The PDK used here is IHP SG13G2 with a modified .lib file: the timing, capacitance and power values were changed, while the .lef, .gds and wire RC files are unchanged. All results below are for the modified .lib, and differ from what the original PDK gives.

### config.mk
export PLATFORM = ihp-sg13g2
export DESIGN_NAME = stream_mux_nx1_flat
export DESIGN_NICKNAME = d
export VERILOG_FILES = /design/src/rtl/stream_mux_nx1_if.sv /design/src/rtl/stream_mux_nx1.sv /design/src/flat_wrapper.sv
export SDC_FILE = /design/constraint.sdc
export NUM_CORES = 1
export LEC_CHECK = 0
export BUFFER_PORTS_ARGS = -buffer_cell sg13g2_buf_2
export CORE_MARGIN = 20
export CORE_UTILIZATION = 40
export CTS_BUF_LIST = sg13g2_buf_8
export DETAILED_ROUTE_END_ITERATION = 10
export LIB_FILES = /design/modified/sg13g2_stdcell_typ_1p20V_25C.lib
export PLACE_DENSITY = 0.83
export SYNTH_ARGS = -nofsm -noshare
export SYNTH_HDL_FRONTEND = slang
export SYNTH_SLANG_ARGS = --single-unit
### constraint.sdc
create_clock -name clk -period 4.11 [get_ports clk]
set_input_delay 0.411 -clock clk [delete_from_list [all_inputs] [get_ports clk]]
set_output_delay 0.411 -clock clk [all_outputs]
set_load 0.01 [all_outputs]
### src/rtl/stream_mux_nx1_if.sv
// Stream bundle for stream_mux_nx1: N_CH packed input channels, one registered output,
// plus the channel select and the bad-select pulse.
interface stream_mux_nx1_if #(
  parameter int N_CH = 4,
  parameter int DW   = 8
);
  localparam int SW = $clog2(N_CH);

  logic [SW-1:0]        sel;
  logic [N_CH*DW-1:0]   in_data;
  logic [N_CH-1:0]      in_valid;
  logic [N_CH-1:0]      in_last;
  logic [N_CH-1:0]      in_ready;
  logic [DW-1:0]        out_data;
  logic                 out_valid;
  logic                 out_last;
  logic                 out_ready;
  logic [SW-1:0]        out_ch;
  logic                 sel_err;

  modport slave (
    input  sel, in_data, in_valid, in_last, out_ready,
    output in_ready, out_data, out_valid, out_last, out_ch, sel_err
  );

  modport master (
    output sel, in_data, in_valid, in_last, out_ready,
    input  in_ready, out_data, out_valid, out_last, out_ch, sel_err
  );
endinterface

### src/rtl/stream_mux_nx1.sv
// N:1 packet-locked stream multiplexer with a single registered output slot.
// Optional round-robin arbitration replaces sel when MUX_RR_ARB_EN is defined.
module stream_mux_nx1 #(
  parameter int N_CH = 4,
  parameter int DW   = 8
) (
  input  logic            clk,
  input  logic            rst_n,
  stream_mux_nx1_if.slave bus
);
  localparam int SW = $clog2(N_CH);

  typedef enum logic {S_IDLE = 1'b0, S_LOCK = 1'b1} state_t;

  state_t          r_state, w_state_nxt;
  logic [SW-1:0]   r_gnt, w_gnt_nxt;
  logic [DW-1:0]   r_out_data;
  logic            r_out_valid;
  logic            r_out_last;
  logic [SW-1:0]   r_out_ch;
  logic            r_sel_err, w_sel_err_nxt;

  logic            w_slot_free;
  logic            w_idle_ok;
  logic [SW-1:0]   w_idle_cand;
  logic            w_cand_ok;
  logic [SW-1:0]   w_cand;
  logic [N_CH-1:0] w_in_ready;
  logic [DW-1:0]   w_cand_data;
  logic            w_cand_last;
  logic            w_accept;

  assign w_slot_free = ~r_out_valid | bus.out_ready;

`ifdef MUX_RR_ARB_EN
  logic [SW-1:0] r_rr_ptr;
  logic          w_unused_sel;

  assign w_unused_sel = ^bus.sel;

  // First valid channel strictly after the last winner, wrapping around.
  always_comb begin
    logic [SW-1:0] idx;
    w_idle_ok   = 1'b0;
    w_idle_cand = '0;
    idx         = '0;
    for (int k = 1; k <= N_CH; k++) begin
      idx = SW'((int'(r_rr_ptr) + k) % N_CH);
      if (!w_idle_ok && bus.in_valid[idx]) begin
        w_idle_ok   = 1'b1;
        w_idle_cand = idx;
      end
    end
  end

  assign w_sel_err_nxt = 1'b0;

  always_ff @(posedge clk or negedge rst_n) begin
    if (!rst_n) begin
      r_rr_ptr <= SW'(N_CH - 1);
    end else if (w_accept && r_state == S_IDLE) begin
      r_rr_ptr <= w_cand;
    end
  end
`else
  assign w_idle_ok     = (int'(bus.sel) < N_CH);
  assign w_idle_cand   = bus.sel;
  assign w_sel_err_nxt = (r_state == S_IDLE) & ~w_idle_ok & (|bus.in_valid);
`endif

  // Candidate is the locked grant mid-packet, otherwise the idle choice.
  always_comb begin
    w_cand_ok   = w_idle_ok;
    w_cand      = w_idle_cand;
    if (r_state == S_LOCK) begin
      w_cand_ok = 1'b1;
      w_cand    = r_gnt;
    end
    w_in_ready  = '0;
    w_cand_data = '0;
    w_cand_last = 1'b0;
    for (int i = 0; i < N_CH; i++) begin
      if (w_cand == SW'(i)) begin
        w_in_ready[i] = w_cand_ok & w_slot_free;
        w_cand_data   = bus.in_data[i*DW +: DW];
        w_cand_last   = bus.in_last[i];
      end
    end
  end

  assign w_accept = |(w_in_ready & bus.in_valid);

  always_comb begin
    w_state_nxt = r_state;
    w_gnt_nxt   = r_gnt;
    if (w_accept) begin
      if (w_cand_last) begin
        w_state_nxt = S_IDLE;
      end else begin
        w_state_nxt = S_LOCK;
        w_gnt_nxt   = w_cand;
      end
    end
  end

  always_ff @(posedge clk or negedge rst_n) begin
    if (!rst_n) begin
      r_state   <= S_IDLE;
      r_gnt     <= '0;
      r_sel_err <= 1'b0;
    end else begin
      r_state   <= w_state_nxt;
      r_gnt     <= w_gnt_nxt;
      r_sel_err <= w_sel_err_nxt;
    end
  end

  // Output slot: reload on accept, drain on out_ready, otherwise hold.
  always_ff @(posedge clk or negedge rst_n) begin
    if (!rst_n) begin
      r_out_valid <= 1'b0;
      r_out_data  <= '0;
      r_out_last  <= 1'b0;
      r_out_ch    <= '0;
    end else if (w_accept) begin
      r_out_valid <= 1'b1;
      r_out_data  <= w_cand_data;
      r_out_last  <= w_cand_last;
      r_out_ch    <= w_cand;
    end else if (bus.out_ready) begin
      r_out_valid <= 1'b0;
    end
  end

  assign bus.in_ready  = w_in_ready;
  assign bus.out_data  = r_out_data;
  assign bus.out_valid = r_out_valid;
  assign bus.out_last  = r_out_last;
  assign bus.out_ch    = r_out_ch;
  assign bus.sel_err   = r_sel_err;
endmodule

### src/flat_wrapper.sv
// flat-port wrapper written by rule: the top's interface ports become plain ports
module stream_mux_nx1_flat 
#(
  parameter int N_CH = 4,
  parameter int DW   = 8
)
  (clk, rst_n, bus_sel, bus_in_data, bus_in_valid, bus_in_last, bus_out_ready, bus_in_ready, bus_out_data, bus_out_valid, bus_out_last, bus_out_ch, bus_sel_err);
  stream_mux_nx1_if #(.N_CH(N_CH), .DW(DW)) bus_i ();
  input  logic clk;
  input  logic rst_n;
  input wire logic [$bits(bus_i.sel)-1:0] bus_sel;
  input wire logic [$bits(bus_i.in_data)-1:0] bus_in_data;
  input wire logic [$bits(bus_i.in_valid)-1:0] bus_in_valid;
  input wire logic [$bits(bus_i.in_last)-1:0] bus_in_last;
  input wire logic [$bits(bus_i.out_ready)-1:0] bus_out_ready;
  output wire logic [$bits(bus_i.in_ready)-1:0] bus_in_ready;
  output wire logic [$bits(bus_i.out_data)-1:0] bus_out_data;
  output wire logic [$bits(bus_i.out_valid)-1:0] bus_out_valid;
  output wire logic [$bits(bus_i.out_last)-1:0] bus_out_last;
  output wire logic [$bits(bus_i.out_ch)-1:0] bus_out_ch;
  output wire logic [$bits(bus_i.sel_err)-1:0] bus_sel_err;
  assign bus_i.sel = bus_sel;
  assign bus_i.in_data = bus_in_data;
  assign bus_i.in_valid = bus_in_valid;
  assign bus_i.in_last = bus_in_last;
  assign bus_i.out_ready = bus_out_ready;
  assign bus_in_ready = bus_i.in_ready;
  assign bus_out_data = bus_i.out_data;
  assign bus_out_valid = bus_i.out_valid;
  assign bus_out_last = bus_i.out_last;
  assign bus_out_ch = bus_i.out_ch;
  assign bus_sel_err = bus_i.sel_err;
  stream_mux_nx1 #(.N_CH(N_CH), .DW(DW)) u_core (.clk(clk), .rst_n(rst_n), .bus(bus_i));
endmodule
### ihp-sg13g2_excerpts/config.mk
# Some lines of ihp-sg13g2/config.mk
# The design's config.mk overrides what is set with ?=.
export DONT_USE_CELLS += \
sg13g2_lgcp_1 \
sg13g2_sighold \
sg13g2_slgcp_1 \
sg13g2_dfrbp_2
export MIN_ROUTING_LAYER    ?= Metal2
export MAX_ROUTING_LAYER    ?= Metal5
### ihp-sg13g2_excerpts/tech.lef
# Some lines of ihp-sg13g2/lef/sg13g2_tech.lef
LAYER Metal1
  TYPE ROUTING ;
  DIRECTION HORIZONTAL ;
  PITCH 0.42 ;
  WIDTH 0.16 ;
END Metal1
LAYER Metal2
  TYPE ROUTING ;
  DIRECTION VERTICAL ;
  PITCH 0.48 ;
  WIDTH 0.20 ;
END Metal2
LAYER Metal3
  TYPE ROUTING ;
  DIRECTION HORIZONTAL ;
  PITCH 0.42 ;
  WIDTH 0.20 ;
END Metal3
LAYER Metal4
  TYPE ROUTING ;
  DIRECTION VERTICAL ;
  PITCH 0.48 ;
  WIDTH 0.20 ;
END Metal4
LAYER Metal5
  TYPE ROUTING ;
  DIRECTION HORIZONTAL ;
  PITCH 0.42 ;
  WIDTH 0.20 ;
END Metal5
# Some lines of ihp-sg13g2/lef/sg13g2_stdcell.lef
SITE CoreSite
  CLASS CORE ;
  SIZE 0.48 BY 3.78 ;
END CoreSite
### ihp-sg13g2_excerpts/setRC.tcl
# Some lines of ihp-sg13g2/setRC.tcl
# Resistance in kohm and capacitance in pF, per um of wire. Final timing uses extracted values instead.
set_layer_rc -layer Metal2 -resistance 2.53519E-03 -capacitance 1.69121E-04
set_layer_rc -layer Metal3 -resistance 1.54329E-03 -capacitance 1.82832E-04
set_layer_rc -layer Metal4 -resistance 6.31424E-04 -capacitance 1.66454E-04
set_layer_rc -layer Metal5 -resistance 6.84051E-04 -capacitance 8.57431E-05
set_wire_rc -signal -resistance 2.07259E-03 -capacitance 1.73072E-04
set_wire_rc -clock -resistance 2.48603E-03 -capacitance 1.44812E-04
### ihp-sg13g2_excerpts/modified/cells.lib
/* modified .lib: these are not the original PDK's values */
/* An excerpt, not the whole library; the values are the modified ones that the flow read. Cells:
   for some kinds of gate, the type with the most instances after synthesis of run 1. It also covers
   part of the worst setup path after synthesis of run 1. Some of that path's arcs have their delay
   table, with only the index points near the path's slews and loads. Where several tables fit an
   arc's edges, the slowest sets its delay; tables that set no delay on this path are left out. The
   other tables are samples, cut to their first index points. Other cells, attributes and tables are
   omitted. */
/* /design/modified/sg13g2_stdcell_typ_1p20V_25C.lib (modified) */
library (sg13g2_stdcell_typ_1p20V_25C) {
  delay_model : table_lookup;
  capacitive_load_unit (1,pf);
  leakage_power_unit : "1pW";
  time_unit : "1ns";
  voltage_unit : "1V";
  nom_voltage : 1.2;
  power_lut_template (POWER_7x7ds1) {
    variable_1 : input_transition_time;
    variable_2 : total_output_net_capacitance;
  }
  lu_table_template (TIMING_DELAY_7x7ds1) {
    variable_1 : input_net_transition;
    variable_2 : total_output_net_capacitance;
  }
  power_lut_template (passive_POWER_7x1ds1) {
    variable_1 : input_transition_time;
  }
  cell (sg13g2_a21oi_1) {
    area : 9.072;
    cell_leakage_power : 153.399;
    pin (Y) {
      direction : "output";
      function : "!((A1*A2)+B1)";
      timing () {
        related_pin : "A1";
        timing_sense : negative_unate;
        timing_type : combinational;
        cell_rise (TIMING_DELAY_7x7ds1) {
          index_1 ("0.0186, 0.0966, 0.174");
          index_2 ("0.001, 0.0234");
          values ( \
            "0.0759945, 0.289499", \
            "0.117689, 0.342082", \
            "0.140513, 0.386292" \
          );
        }
      }
    }
    pin (A1) {
      direction : "input";
      capacitance : 0.00346601;
    }
    pin (A2) {
      direction : "input";
      capacitance : 0.00350691;
    }
    pin (B1) {
      direction : "input";
      capacitance : 0.00331003;
    }
  }
  cell (sg13g2_buf_1) {
    area : 7.2576;
    cell_leakage_power : 239.388;
    pin (X) {
      direction : "output";
      function : "A";
    }
    pin (A) {
      direction : "input";
      capacitance : 0.00190125;
    }
  }
  cell (sg13g2_buf_16) {
    area : 45.36;
    pin (X) {
      direction : "output";
      function : "A";
      timing () {
        related_pin : "A";
        timing_sense : positive_unate;
        timing_type : combinational;
        cell_fall (TIMING_DELAY_7x7ds1) {
          index_1 ("0.0186, 0.0966, 0.174");
          index_2 ("0.001, 0.3744");
          values ( \
            "0.0637541, 0.130856", \
            "0.101159, 0.169567", \
            "0.125993, 0.196464" \
          );
        }
      }
    }
    pin (A) {
      direction : "input";
      capacitance : 0.0143219;
    }
  }
  cell (sg13g2_dfrbpq_1) {
    area : 48.9888;
    cell_leakage_power : 1409.02;
    pin (Q) {
      direction : "output";
      function : "IQ";
      timing () {
        related_pin : "CLK";
        timing_sense : non_unate;
        timing_type : rising_edge;
        cell_rise (TIMING_DELAY_7x7ds1) {
          index_1 ("0.0186, 0.0966");
          index_2 ("0.001, 0.0234");
          values ( \
            "0.218837, 0.310178", \
            "0.271436, 0.363583" \
          );
        }
      }
    }
    pin (CLK) {
      direction : "input";
      capacitance : 0.00238192;
      internal_power () {
        rise_power (passive_POWER_7x1ds1) {
          index_1 ("0.0186, 0.0966, 0.174");
          values ( \
            "0.0148027, 0.0142851, 0.0143204" \
          );
        }
      }
    }
    pin (D) {
      direction : "input";
      capacitance : 0.00122087;
    }
    pin (RESET_B) {
      direction : "input";
      capacitance : 0.00437453;
    }
    ff (IQ,IQN) {
      clear : "RESET_B'";
      clocked_on : "CLK";
      next_state : "D";
    }
  }
  cell (sg13g2_inv_1) {
    area : 5.4432;
    cell_leakage_power : 85.0543;
    pin (Y) {
      direction : "output";
      function : "!(A)";
      timing () {
        related_pin : "A";
        timing_sense : negative_unate;
        timing_type : combinational;
        cell_rise (TIMING_DELAY_7x7ds1) {
          index_1 ("0.0186, 0.0966, 0.174");
          index_2 ("0.001, 0.0234");
          values ( \
            "0.0283793, 0.117158", \
            "0.0549701, 0.175783", \
            "0.0682538, 0.222221" \
          );
        }
      }
      internal_power () {
        related_pin : "A";
        rise_power (POWER_7x7ds1) {
          index_1 ("0.0186, 0.0966, 0.174");
          index_2 ("0.001, 0.0234, 0.039");
          values ( \
            "0.00200425, 0.00257734, 0.00256946", \
            "0.00200365, 0.00225832, 0.00235951", \
            "0.00224585, 0.0021848, 0.00224593" \
          );
        }
      }
    }
    pin (A) {
      direction : "input";
      capacitance : 0.00278143;
    }
  }
  cell (sg13g2_mux2_1) {
    area : 18.144;
    cell_leakage_power : 578.897;
    pin (X) {
      direction : "output";
      function : "(!S*A0)+(S*A1)";
      internal_power () {
        related_pin : "S";
        rise_power (POWER_7x7ds1) {
          index_1 ("0.0186, 0.0966");
          index_2 ("0.001, 0.0234, 0.039");
          values ( \
            "0.011709, 0.0122, 0.0122355", \
            "0.0115912, 0.0120573, 0.0121326" \
          );
        }
      }
    }
    pin (A0) {
      direction : "input";
      capacitance : 0.00308641;
    }
    pin (A1) {
      direction : "input";
      capacitance : 0.00320192;
    }
    pin (S) {
      direction : "input";
      capacitance : 0.00560584;
    }
  }
  cell (sg13g2_mux2_2) {
    area : 19.9584;
    pin (X) {
      direction : "output";
      function : "(!S*A0)+(S*A1)";
      timing () {
        related_pin : "S";
        timing_sense : negative_unate;
        timing_type : combinational;
        when : "(A0 * !A1)";
        cell_fall (TIMING_DELAY_7x7ds1) {
          index_1 ("0.0966, 0.174");
          index_2 ("0.001, 0.0468");
          values ( \
            "0.286109, 0.402801", \
            "0.317644, 0.434048" \
          );
        }
      }
    }
    pin (A0) {
      direction : "input";
      capacitance : 0.00307701;
    }
    pin (A1) {
      direction : "input";
      capacitance : 0.00319155;
    }
    pin (S) {
      direction : "input";
      capacitance : 0.00559682;
    }
  }
  cell (sg13g2_nand2_1) {
    area : 7.2576;
    cell_leakage_power : 142.992;
    pin (Y) {
      direction : "output";
      function : "!(A*B)";
    }
    pin (A) {
      direction : "input";
      capacitance : 0.00314566;
    }
    pin (B) {
      direction : "input";
      capacitance : 0.00324615;
    }
  }
  cell (sg13g2_nand2_2) {
    area : 10.8864;
    pin (Y) {
      direction : "output";
      function : "!(A*B)";
      timing () {
        related_pin : "B";
        timing_sense : negative_unate;
        timing_type : combinational;
        cell_fall (TIMING_DELAY_7x7ds1) {
          index_1 ("0.0186, 0.0966, 0.174");
          index_2 ("0.001, 0.0468");
          values ( \
            "0.0285088, 0.113207", \
            "0.0487522, 0.14463", \
            "0.0601174, 0.171448" \
          );
        }
      }
    }
    pin (A) {
      direction : "input";
      capacitance : 0.00609487;
    }
    pin (B) {
      direction : "input";
      capacitance : 0.00622731;
    }
  }
  cell (sg13g2_nor2b_1) {
    area : 9.072;
    cell_leakage_power : 317.83;
    pin (Y) {
      direction : "output";
      function : "!(A+!B_N)";
      timing () {
        related_pin : "A";
        timing_sense : negative_unate;
        timing_type : combinational;
        cell_rise (TIMING_DELAY_7x7ds1) {
          index_1 ("0.0186, 0.0966");
          index_2 ("0.001, 0.0234, 0.039");
          values ( \
            "0.0448589, 0.213472, 0.327985", \
            "0.0739827, 0.258267, 0.372927" \
          );
        }
      }
    }
    pin (A) {
      direction : "input";
      capacitance : 0.00286501;
    }
    pin (B_N) {
      direction : "input";
      capacitance : 0.00222061;
    }
  }
  cell (sg13g2_o21ai_1) {
    area : 9.072;
    cell_leakage_power : 281.141;
    pin (Y) {
      direction : "output";
      function : "!((A1+A2)*B1)";
      timing () {
        related_pin : "A1";
        timing_sense : negative_unate;
        timing_type : combinational;
        cell_rise (TIMING_DELAY_7x7ds1) {
          index_1 ("0.0186, 0.0966, 0.174");
          index_2 ("0.001, 0.0234, 0.039");
          values ( \
            "0.0648363, 0.216918, 0.321054", \
            "0.0924879, 0.248351, 0.352762", \
            "0.110467, 0.275252, 0.380045" \
          );
        }
      }
    }
    pin (A1) {
      direction : "input";
      capacitance : 0.00286582;
    }
    pin (A2) {
      direction : "input";
      capacitance : 0.00283951;
    }
    pin (B1) {
      direction : "input";
      capacitance : 0.00272819;
    }
  }
  cell (sg13g2_tielo) {
    area : 7.2576;
    cell_leakage_power : 93.1353;
    pin (L_LO) {
      direction : "output";
      function : "0";
    }
  }
}
(results with the modified .lib)
# Use of the excerpt's cells after synthesis of run 1
[synth_cells_by_type] cell_type="mux2_1" count=16 area_um2=290.3
[synth_cells_by_type] cell_type="dfrbpq_1" count=15 area_um2=734.8
[synth_cells_by_type] cell_type="inv_1" count=6 area_um2=32.7
[synth_cells_by_type] cell_type="a21oi_1" count=2 area_um2=18.1
[synth_cells_by_type] cell_type="nor2b_1" count=2 area_um2=18.1
[synth_cells_by_type] cell_type="buf_1" count=2 area_um2=14.5
[synth_cells_by_type] cell_type="nand2_1" count=2 area_um2=14.5
[synth_cells_by_type] cell_type="buf_16" count=1 area_um2=45.4
[synth_cells_by_type] cell_type="mux2_2" count=1 area_um2=20.0
[synth_cells_by_type] cell_type="nand2_2" count=1 area_um2=10.9
[synth_cells_by_type] cell_type="o21ai_1" count=1 area_um2=9.1
[synth_cells_by_type] cell_type="tielo" count=1 area_um2=7.3
[synth_cells_by_type] cell_type="other types (8)" count=19 area_um2=477.2
[synth_cells_by_type] cell_type="total" count=69 area_um2=1692.8

# Slew, load and delay along the worst setup path after synthesis of run 1
# OpenSTA, ideal clock, no wires.
[synth_path_start] path_kind="reg2reg" launch_clock_arrival_ns=0.0000
[synth_arcs] cell_type="dfrbpq_1" pins="CLK -> Q" edge_in_out="rise -> rise" input_slew_ns=0.0000 fanout=5 output_load_pF=0.0210 cell_delay_ns=0.2879 t_out_ns=0.2879
[synth_arcs] cell_type="mux2_2" pins="S -> X" edge_in_out="rise -> fall" input_slew_ns=0.1318 fanout=1 output_load_pF=0.0141 cell_delay_ns=0.3337 t_out_ns=0.6216
[synth_arcs] cell_type="buf_16" pins="A -> X" edge_in_out="fall -> fall" input_slew_ns=0.0789 fanout=8 output_load_pF=0.0540 cell_delay_ns=0.1024 t_out_ns=0.7240
[synth_arcs] cell_type="mux4_1" pins="S0 -> X" edge_in_out="fall -> rise" input_slew_ns=0.0282 fanout=2 output_load_pF=0.0099 cell_delay_ns=0.3143 t_out_ns=1.0383
[synth_arcs] cell_type="nand2_2" pins="B -> Y" edge_in_out="rise -> fall" input_slew_ns=0.0927 fanout=3 output_load_pF=0.0182 cell_delay_ns=0.0835 t_out_ns=1.1218
[synth_arcs] cell_type="buf_8" pins="A -> X" edge_in_out="fall -> fall" input_slew_ns=0.0647 fanout=10 output_load_pF=0.0531 cell_delay_ns=0.1046 t_out_ns=1.2264
[synth_arcs] cell_type="mux2_1" pins="S -> X" edge_in_out="fall -> rise" input_slew_ns=0.0369 fanout=1 output_load_pF=0.0012 cell_delay_ns=0.1836 t_out_ns=1.4099
[synth_capture] arrival_ns=1.4099 t_required_ns=3.9381 path_slack_ns=2.5282

(results with the modified .lib)
==> reports/metrics.yaml, run 1 <==
synthCells: 69
r2r-start: "u_core.r_state"
path_clk_slew_ns: 0.02
core-area_um2: 3920
cts_tree: "done"
final_max_slew_viol_count: 0
path_class: "flip-flop to flip-flop"
arrival_ns: 1.93
place_ws_ns: 2.09
fin_crit_ns: 1.98
htreeDepth: 2
dp_hpwl_um: 3770
fill_cells: 212
fin_ws_ns: 2.13
die_y_um: 105
io_buffers: 60
slew_headroom_pct: 87.4
max_freq_mhz: 506
hold_buffers: 0
num_io_pins: 62
r2r-end: "u_core.r_gnt[1]"
tns_ns: 0
netlist-cell-type-count: 20
drtIter0Drc: 29
num_vias: 752
drtAntennaViolNets: 0
start_util_pct: 43.2
rsz0062_at_grt: "no"
die_w_um: 105
overflow: 0
insertion_delay_ns: 0.13
status: "complete, no violations"
ir_drop_mv: 2.65
antenna_found_initial: 0
hold_path.class: "flip-flop to flip-flop"
hp-start: "u_core.bus.out_ch[1]"
clockBufferDepth: 2
r2r_slack_ns: 2.13
synth_warnings: 1
mappedNetlistArea_um2: 1690
slowest_stage: "mux4_1"
postCtsSetupBuffers: 0
viasPerCell: 5.57
start_kind: "flip-flop"
numCtsBuffers: 5
grt_max_degree: 9
yosys_register_bits: 15
tightest_slew_ns: 0.317
crit_path_max_fanout: 6
rr_worst_depth: 5
p_leak_uw: 0.214
cts.sinks: 15
cp-end-kind: "flip-flop"
syn_area_per_cell_um2: 24.5
hold_depth: 2
fin_skew_ns: 0.00145
cts_resized: 0
power_uw: 1060
rows: 16
power_density_nw_per_um2: 459
cap_violations: 0
syn2layout_area_growth_pct: 36.1
holdPathEnd: "u_core.bus.out_ch[1]"
grt_pass1_wl_um: 6400
synth_top_area_share_pct: 43.4
drv_fanout: 0
seq_area_frac_synth_pct: 43.4
dieArea_um2: 11000
route.detailed.drc: 0
synth_nets: 114
wl_um: 4330
setup_viol: 0
drive_above_1_share_pct: 49.6
post-route-period-util_pct: 48.1
antenna_cells: 0
grtUsageTotal_pct: 5.68
gp_congestion: 0.593
cp.required_ns: 4.06
nets: 181
n_tap_cell: 0
hold_violations: 0
cts-root-buf: "buf_8"
drt-pass1-iter-count: 4
synth_top_cells_by_area: "dfrbpq_1 (43%), mux4_1 (23%), mux2_1 (17%), buf_16 (2.7%), inv_1 (1.9%)"
wl_per_cell_um: 32.1
crit_chain: "mux2_2 > buf_1 > mux4_1 > nand3_1 > mux2_1"
netlist.top_cell.by_area: "dfrbpq_1"
first_global_vias: 856
critical_path.max_stage_delay_ns: 0.49
how the worst max path moves through the flow:
stage                         from                    to  slack (ns)
floorplan           u_core.r_state  u_core.bus.out_ch[0]        2.53
global placement        bus_sel[0]       u_core.r_gnt[1]        2.16
detailed placement      bus_sel[0]       u_core.r_gnt[0]        2.09
CTS                 u_core.r_state       u_core.r_gnt[1]        2.13
global route        u_core.r_state       u_core.r_gnt[1]        2.03
finish              u_core.r_state       u_core.r_gnt[1]        2.13
state kept, by name, summed over array words and instances, names as in the netlist:
| signal | cells |
|---|---|
| u_core.bus.out_ch | 2 |
| u_core.bus.out_data | 8 |
| u_core.bus.out_last | 1 |
| u_core.bus.out_valid | 1 |
| u_core.r_gnt | 2 |
| u_core.r_state | 1 |
power breakdown:
group          total, µW  switching (µW)  internal [µW]
Clock                162            35.3            127
Sequential           438            30.2            408
Combinational        458             149            309
metal layers:
metal | routed length (µm) | vias to the layer above | share of wire (%) | global-route usage, %
Metal1 | - | 408 | - | -
Metal2 | 2160 | 334 | 50 | 13.7
Metal3 | 2120 | 10 | 49 | 9.54
Metal4 | 48 | 0 | 1.1 | 0
Metal5 | 0 | - | 0 | 0
cells in the final DEF (no fill, tap or decap):
cell type,instances
mux2_2,1
nor2_1,2
nor3_1,2
buf_1,5
nand2b_1,1
a21oi_1,2
o21ai_1,1
nand3_1,1
buf_2,60
a21o_1,1
mux2_1,16
mux4_1,10
nor2b_1,2
nand2_2,1
buf_8,5
nand2_1,2
tielo,1
inv_1,7
dfrbpq_1,15
critical path: cells and delay by family (launching register included):
family / cells / cell delay (ns)
flip-flops: 1 / 0.31
buffers and inverters: 1 / 0.30
AND/OR/NAND/NOR: 1 / 0.09
multiplexers: 3 / 1.10
through the flow:
step	util (%)	std cells	hold slack, ns	instance area (µm²)
final	58.8	135	0.453	2300
after global routing	58.8	135	0.473	2300
after CTS	58.8	135	0.453	2300
after detailed placement	55.6	129	0.443	2180
after global placement	55.6	129	0.430	2180
after floorplan	-	69	0.441	1690
cell families after synthesis:
family	after synthesis	synth area share [%]
mux	27	40.8
simple gates	11	5.57
flops	15	43.4
other cells	1	0.429
buf+inv	11	7.40
compound gates	4	2.36
cell type report:
type                       count  area [µm²]  area share (%)
multi-input combinational     42         826            35.8
sequential                    15         735            31.9
timing repair buffer          65         581            25.2
clock buffer                   5         118            5.12
inverter                       6        32.7            1.42
tie                            1        7.26           0.315
clock inverter                 1        5.44           0.236
synthesized netlist by cell type:
master    instances
a21o_1            1
mux4_1           10
mux2_1           16
a21oi_1           2
nor2_1            2
dfrbpq_1         15
nand2_1           2
nor2b_1           2
buf_2             1
buf_1             2
nand2b_1          1
inv_1             6
nand3_1           1
tielo             1
mux2_2            1
buf_16            1
o21ai_1           1
nor3_1            2
buf_8             1
nand2_2           1
Power figures use the tool's default switching activity.
==> inputs of run 2 (changes only) <==
--- a/config.mk
+++ b/config.mk
@@ -11,7 +11,7 @@
 export CTS_BUF_LIST = sg13g2_buf_8
 export DETAILED_ROUTE_END_ITERATION = 10
 export LIB_FILES = /design/modified/sg13g2_stdcell_typ_1p20V_25C.lib
-export PLACE_DENSITY = 0.83
+export PLACE_DENSITY = 0.86
 export SYNTH_ARGS = -nofsm -noshare
 export SYNTH_HDL_FRONTEND = slang
 export SYNTH_SLANG_ARGS = --single-unit
==> constraint.sdc (replaced) <==
create_clock -name clk -period 1.6 [get_ports clk]
set_input_delay 0.16 -clock clk [delete_from_list [all_inputs] [get_ports clk]]
set_output_delay 0.16 -clock clk [all_outputs]
set_load 0.01 [all_outputs]
(results with the modified .lib)
==> run 2 against run 1 <==
Critical path depth unchanged. Non-clock buffer count grew 9. Die area unchanged. Sequential power rose to 2.6 times the previous value. Design area rose by 4.5%. Utilization increased by 2.6 points. Count of clock-buffer cells in the layout unchanged. Worst setup slack lost 2.1 ns. Clock power grew to 2.6 times the previous value. Critical endpoint unchanged. Largest cell class unchanged. Largest power group unchanged.
==> reports/metrics.yaml, run 2 (synthesis results as in run 1) <==
status: "complete, no violations"
place_ws_ns: -0.0350
antenna_found_initial: 0
rows: 16
clockBufferDepth: 2
gp_congestion: 0.633
final_max_slew_viol_count: 0
tightest_slew_ns: 0.255
path_class: "flip-flop to flip-flop"
drt-pass1-iter-count: 4
n_tap_cell: 0
drv_fanout: 0
drive_above_1_share_pct: 52.8
cts_tree: "done"
grt_pass1_wl_um: 6570
post-route-period-util_pct: 96.7
die_w_um: 105
internal_power_uw: 2270
ir_drop_mv: 6.24
r2r_slack_ns: 0.05
start_kind: "flip-flop"
first_global_vias: 905
insertion_delay_ns: 0.13
antenna_cells: 0
dp_hpwl_um: 3900
route.detailed.drc: 0
num_io_pins: 62
core-area_um2: 3920
start_util_pct: 43.2
hold_buffers: 0
p_leak_uw: 0.215
wl_per_cell_um: 31.1
drtAntennaViolNets: 0
syn2layout_area_growth_pct: 42.2
final_cell_mix: "buf_2 (63), mux2_1 (15), dfrbpq_1 (14), mux4_1 (10)"
cp.required_ns: 1.56
layout_commonest_cell: "buf_2"
grtUsageTotal_pct: 5.84
nets: 190
dieArea_um2: 11000
setup_viol: 0
die_y_um: 105
drtIter0Drc: 14
arrival_ns: 1.51
pwr-share-clk_pct: 14.8
cts.sinks: 15
power_frac_seq_pct: 39.3
fin_ws_ns: 0.0535
fin_skew_ns: 0.00286
slew_headroom_pct: 89.8
io_buffers: 60
wl_um: 4480
fin_crit_ns: 1.55
finalNonFillerCells: 144
rsz0062_at_grt: "no"
htreeDepth: 2
num_vias: 819
cap_violations: 0
max_freq_mhz: 647
largest_reg_flops: 8
comb_power_share_pct: 45.9
grt_max_degree: 8
path_clk_slew_ns: 0.02
p_sw_uw: 589
hold_violations: 0
crit_path_max_fanout: 4
swShare_pct: 20.6
cts-root-buf: "buf_8"
hold_path.class: "primary input to asynchronous set/reset pin"
viasPerCell: 5.69
overflow: 0
numCtsBuffers: 5
cp-end-kind: "flip-flop"
power_density_nw_per_um2: 1190
placedCellCount: 136
==> run 2: final timing paths <==
| kind | startpoint | end | cells after the start |
|---|---|---|---|
| worst max-delay path | u_core.r_state | u_core.r_gnt[1] | 5 |
| worst min-delay path | rst_n | u_core.r_state | 1 |
| worst max register to register | u_core.r_state | u_core.r_gnt[1] | 5 |
| worst min register to register | u_core.bus.out_data[7] | u_core.bus.out_data[7] | 1 |
| max in group asynchronous | rst_n | u_core.bus.out_data[6] | 3 |
| min in group clk | bus_out_ready | u_core.bus.out_valid | 3 |
==> run 2: routing by layer <==
layer,track usage [%],vias up,wire length (µm)
Metal1,-,424,-
Metal2,13.9,381,2210
Metal3,9.94,14,2200
Metal4,0,0,74
Metal5,0,-,0
==> run 2: power groups by stage <==
stage	combinational [µW]	sequential (µW)	clock, µW
final	1310	1120	422
after global routing	1380	1140	439
after CTS	1270	1120	424
after detailed placement	1250	1130	0
after global placement	1220	1120	0
after floorplan	926	1150	0
==> run 2: metrics by stage <==
| step | instance area (µm²) | power (µW) | setup TNS [ns] | util (%) | hold slack (ns) |
|---|---|---|---|---|---|
| after floorplan | 1690 | 2070 | 0 | - | 0.296 |
| after global placement | 2240 | 2330 | 0 | 57.1 | 0.398 |
| after detailed placement | 2240 | 2370 | -0.128 | 57.1 | 0.395 |
| after CTS | 2380 | 2820 | 0 | 60.6 | 0.258 |
| after global routing | 2410 | 2960 | 0 | 61.4 | 0.261 |
| final | 2410 | 2860 | 0 | 61.4 | 0.261 |
==> run 2: area by class of cell <==
type,instances,area (µm²)
fillers,184,1510
multi-input cells,42,827
flip-flops and latches,15,737
repair buffers,74,680
clock buffers,5,118
inverters,6,32.7
tie cells,1,7.26
clock inverters,1,5.44
==> run 2: repair_timing <==
item                       4_1_cts  5_1_grt
pin swaps                        0        1
setup endpoints to repair        7       12
resized for setup                3        7
setup buffers                    1        1
==> run 2: worst max-delay path: stages, from the launching register on <==
cell and delay [ns]:
dfrbpq_2 0.26, mux2_2 0.30, mux4_1 0.37, buf_1 0.10
nand3_1 0.12, mux2_1 0.24
==> inputs of run 3 (changes only) <==
--- a/config.mk
+++ b/config.mk
@@ -7,11 +7,11 @@
 export LEC_CHECK = 0
 export BUFFER_PORTS_ARGS = -buffer_cell sg13g2_buf_2
 export CORE_MARGIN = 20
-export CORE_UTILIZATION = 40
+export CORE_UTILIZATION = 42
 export CTS_BUF_LIST = sg13g2_buf_8
 export DETAILED_ROUTE_END_ITERATION = 10
 export LIB_FILES = /design/modified/sg13g2_stdcell_typ_1p20V_25C.lib
-export PLACE_DENSITY = 0.86
+export PLACE_DENSITY = 0.89
 export SYNTH_ARGS = -nofsm -noshare
 export SYNTH_HDL_FRONTEND = slang
 export SYNTH_SLANG_ARGS = --single-unit
(results with the modified .lib)
==> run 3 against run 2 <==
Clock skew shrank 0.0019 ns. Maximum frequency grew 0.37%. Sequential power is essentially flat. Worst hold slack gained 0.039 ns.
==> reports/metrics.yaml, run 3 (synthesis results as in run 1) <==
tightest_slew_ns: 0.248
first_global_vias: 890
grtUsageTotal_pct: 6.01
crit_path_max_fanout: 4
syn2layout_area_growth_pct: 41.7
hold_buffers: 0
pwr-share-clk_pct: 14.8
wl_per_cell_um: 30.6
grt_pass1_wl_um: 6670
hold_path.class: "primary input to flip-flop"
slew_headroom_pct: 90.1
swShare_pct: 20.3
cp-end-kind: "flip-flop"
overflow: 0
r2r_slack_ns: 0.06
status: "complete, no violations"
cap_violations: 0
crit_start: "u_core.r_state"
whs_ns: 0.300
post-route-period-util_pct: 96.3
place_ws_ns: -0.0558
rows: 16
setup_viol: 0
p_sw_uw: 577
grt_max_degree: 9
r2r-end: "u_core.r_gnt[1]"
final_util_pct: 63.1
power_density_nw_per_um2: 1190
drtIter0Drc: 43
drv_fanout: 0
arrival_ns: 1.50
crit_chain: "mux2_2 > buf_2 > mux4_1 > nand3_1 > mux2_1"
gp_congestion: 0.543
die_w_um: 103
drive_above_1_share_pct: 52.4
core-area_um2: 3800
viasPerCell: 5.73
antenna_found_initial: 0
cts.sinks: 15
htreeDepth: 2
die_y_um: 103
drt-pass1-iter-count: 4
nets: 189
power_uw: 2840
start_kind: "flip-flop"
cp.required_ns: 1.56
dieArea_um2: 10700
route.detailed.drc: 0
r2r-start: "u_core.r_state"
fin_crit_ns: 1.54
final_max_slew_viol_count: 0
p_leak_uw: 0.197
layout_commonest_cell: "buf_2"
cts-root-buf: "buf_8"
largest_reg_flops: 8
insertion_delay_ns: 0.13
fin_ws_ns: 0.0593
comb_power_share_pct: 45.8
internal_power_uw: 2270
slowest_stage: "mux2_2"
endpoint: "u_core.r_gnt[1]"
hold_violations: 0
fin_skew_ns: 0.000974
io_buffers: 60
max_freq_mhz: 649
start_util_pct: 44.5
rr_worst_depth: 5
path_class: "flip-flop to flip-flop"
final_cell_mix: "buf_2 (63), mux2_1 (15), dfrbpq_1 (15), mux4_1 (10), inv_1 (7)"
critical_path.max_stage_delay_ns: 0.32
path_clk_slew_ns: 0.02
wl_um: 4380
numCtsBuffers: 5
num_vias: 819
cts_tree: "done"
antenna_cells: 0
dp_hpwl_um: 3830
rsz0062_at_grt: "yes"
num_io_pins: 62
clockBufferDepth: 2
ir_drop_mv: 11.6
drtAntennaViolNets: 0
power_frac_seq_pct: 39.4
n_tap_cell: 0
==> run 3: cell count changes in the layout (fill, tap and decap cells not counted) <==
cell,change
buf_1,-1
dfrbpq_1,+1
dfrbpq_2,-1
==> run 3: routing by layer <==
metal / vias to the layer above / track usage (%) / wire length (µm)
Metal2: 383 / 16.2 / 2440
Metal4: 0 / 0 / 64
Metal3: 14 / 8.85 / 1880
Metal5: - / 0 / 0
Metal1: 422 / - / -
==> run 3: worst min-delay path by stage <==
| stage | start | cells after the start | to | slack [ns] |
|---|---|---|---|---|
| after floorplan | rst_n | 0 | u_core.bus.out_ch[0] | 0.30 |
| after global placement | bus_out_ready | 3 | u_core.bus.out_valid | 0.43 |
| after detailed placement | bus_out_ready | 3 | u_core.bus.out_valid | 0.44 |
| after CTS | bus_out_ready | 3 | u_core.bus.out_valid | 0.29 |
| after global routing | bus_out_ready | 3 | u_core.bus.out_valid | 0.31 |
| final | bus_out_ready | 3 | u_core.bus.out_valid | 0.30 |
==> run 3: worst max-delay path: cells and delay by family, from the launching register on <==
| family | cells | cell delay, ns |
|---|---|---|
| muxes | 3 | 0.86 |
| DFF | 1 | 0.26 |
| buffers and inverters | 1 | 0.10 |
| and+or+nand+nor | 1 | 0.14 |
==> run 3: area by class of cell <==
type,count,area (µm²)
Inverter,6,32.7
Clock buffer,5,118
Sequential cell,15,735
Fill cell,194,1400
Clock inverter,1,5.44
Timing Repair Buffer,73,673
Tie cell,1,7.26
Multi-Input combinational cell,42,827
==> run 3: repair_timing <==
item | CTS | global route
setup buffers | 3 | 0
pin swaps | 0 | 0
setup endpoints to repair | 6 | 13
resized for setup | 1 | 6
==> run 3: power by group through the flow <==
stage / clock network, µW / logic (µW) / registers [µW]
CTS: 423 / 1270 / 1120
detailed placement: 0 / 1250 / 1120
floorplan: 0 / 926 / 1150
global route: 438 / 1390 / 1140
finish: 422 / 1300 / 1120
global placement: 0 / 1220 / 1120
==> run 3: stage by stage <==
stage | TNS [ns] | instance area, µm² | instances
after floorplan | 0 | 1690 | 69
after global placement | 0 | 2230 | 134
after detailed placement | -0.126 | 2230 | 134
after CTS | 0 | 2370 | 143
after global routing | -0.0143 | 2400 | 143
final | 0 | 2400 | 143
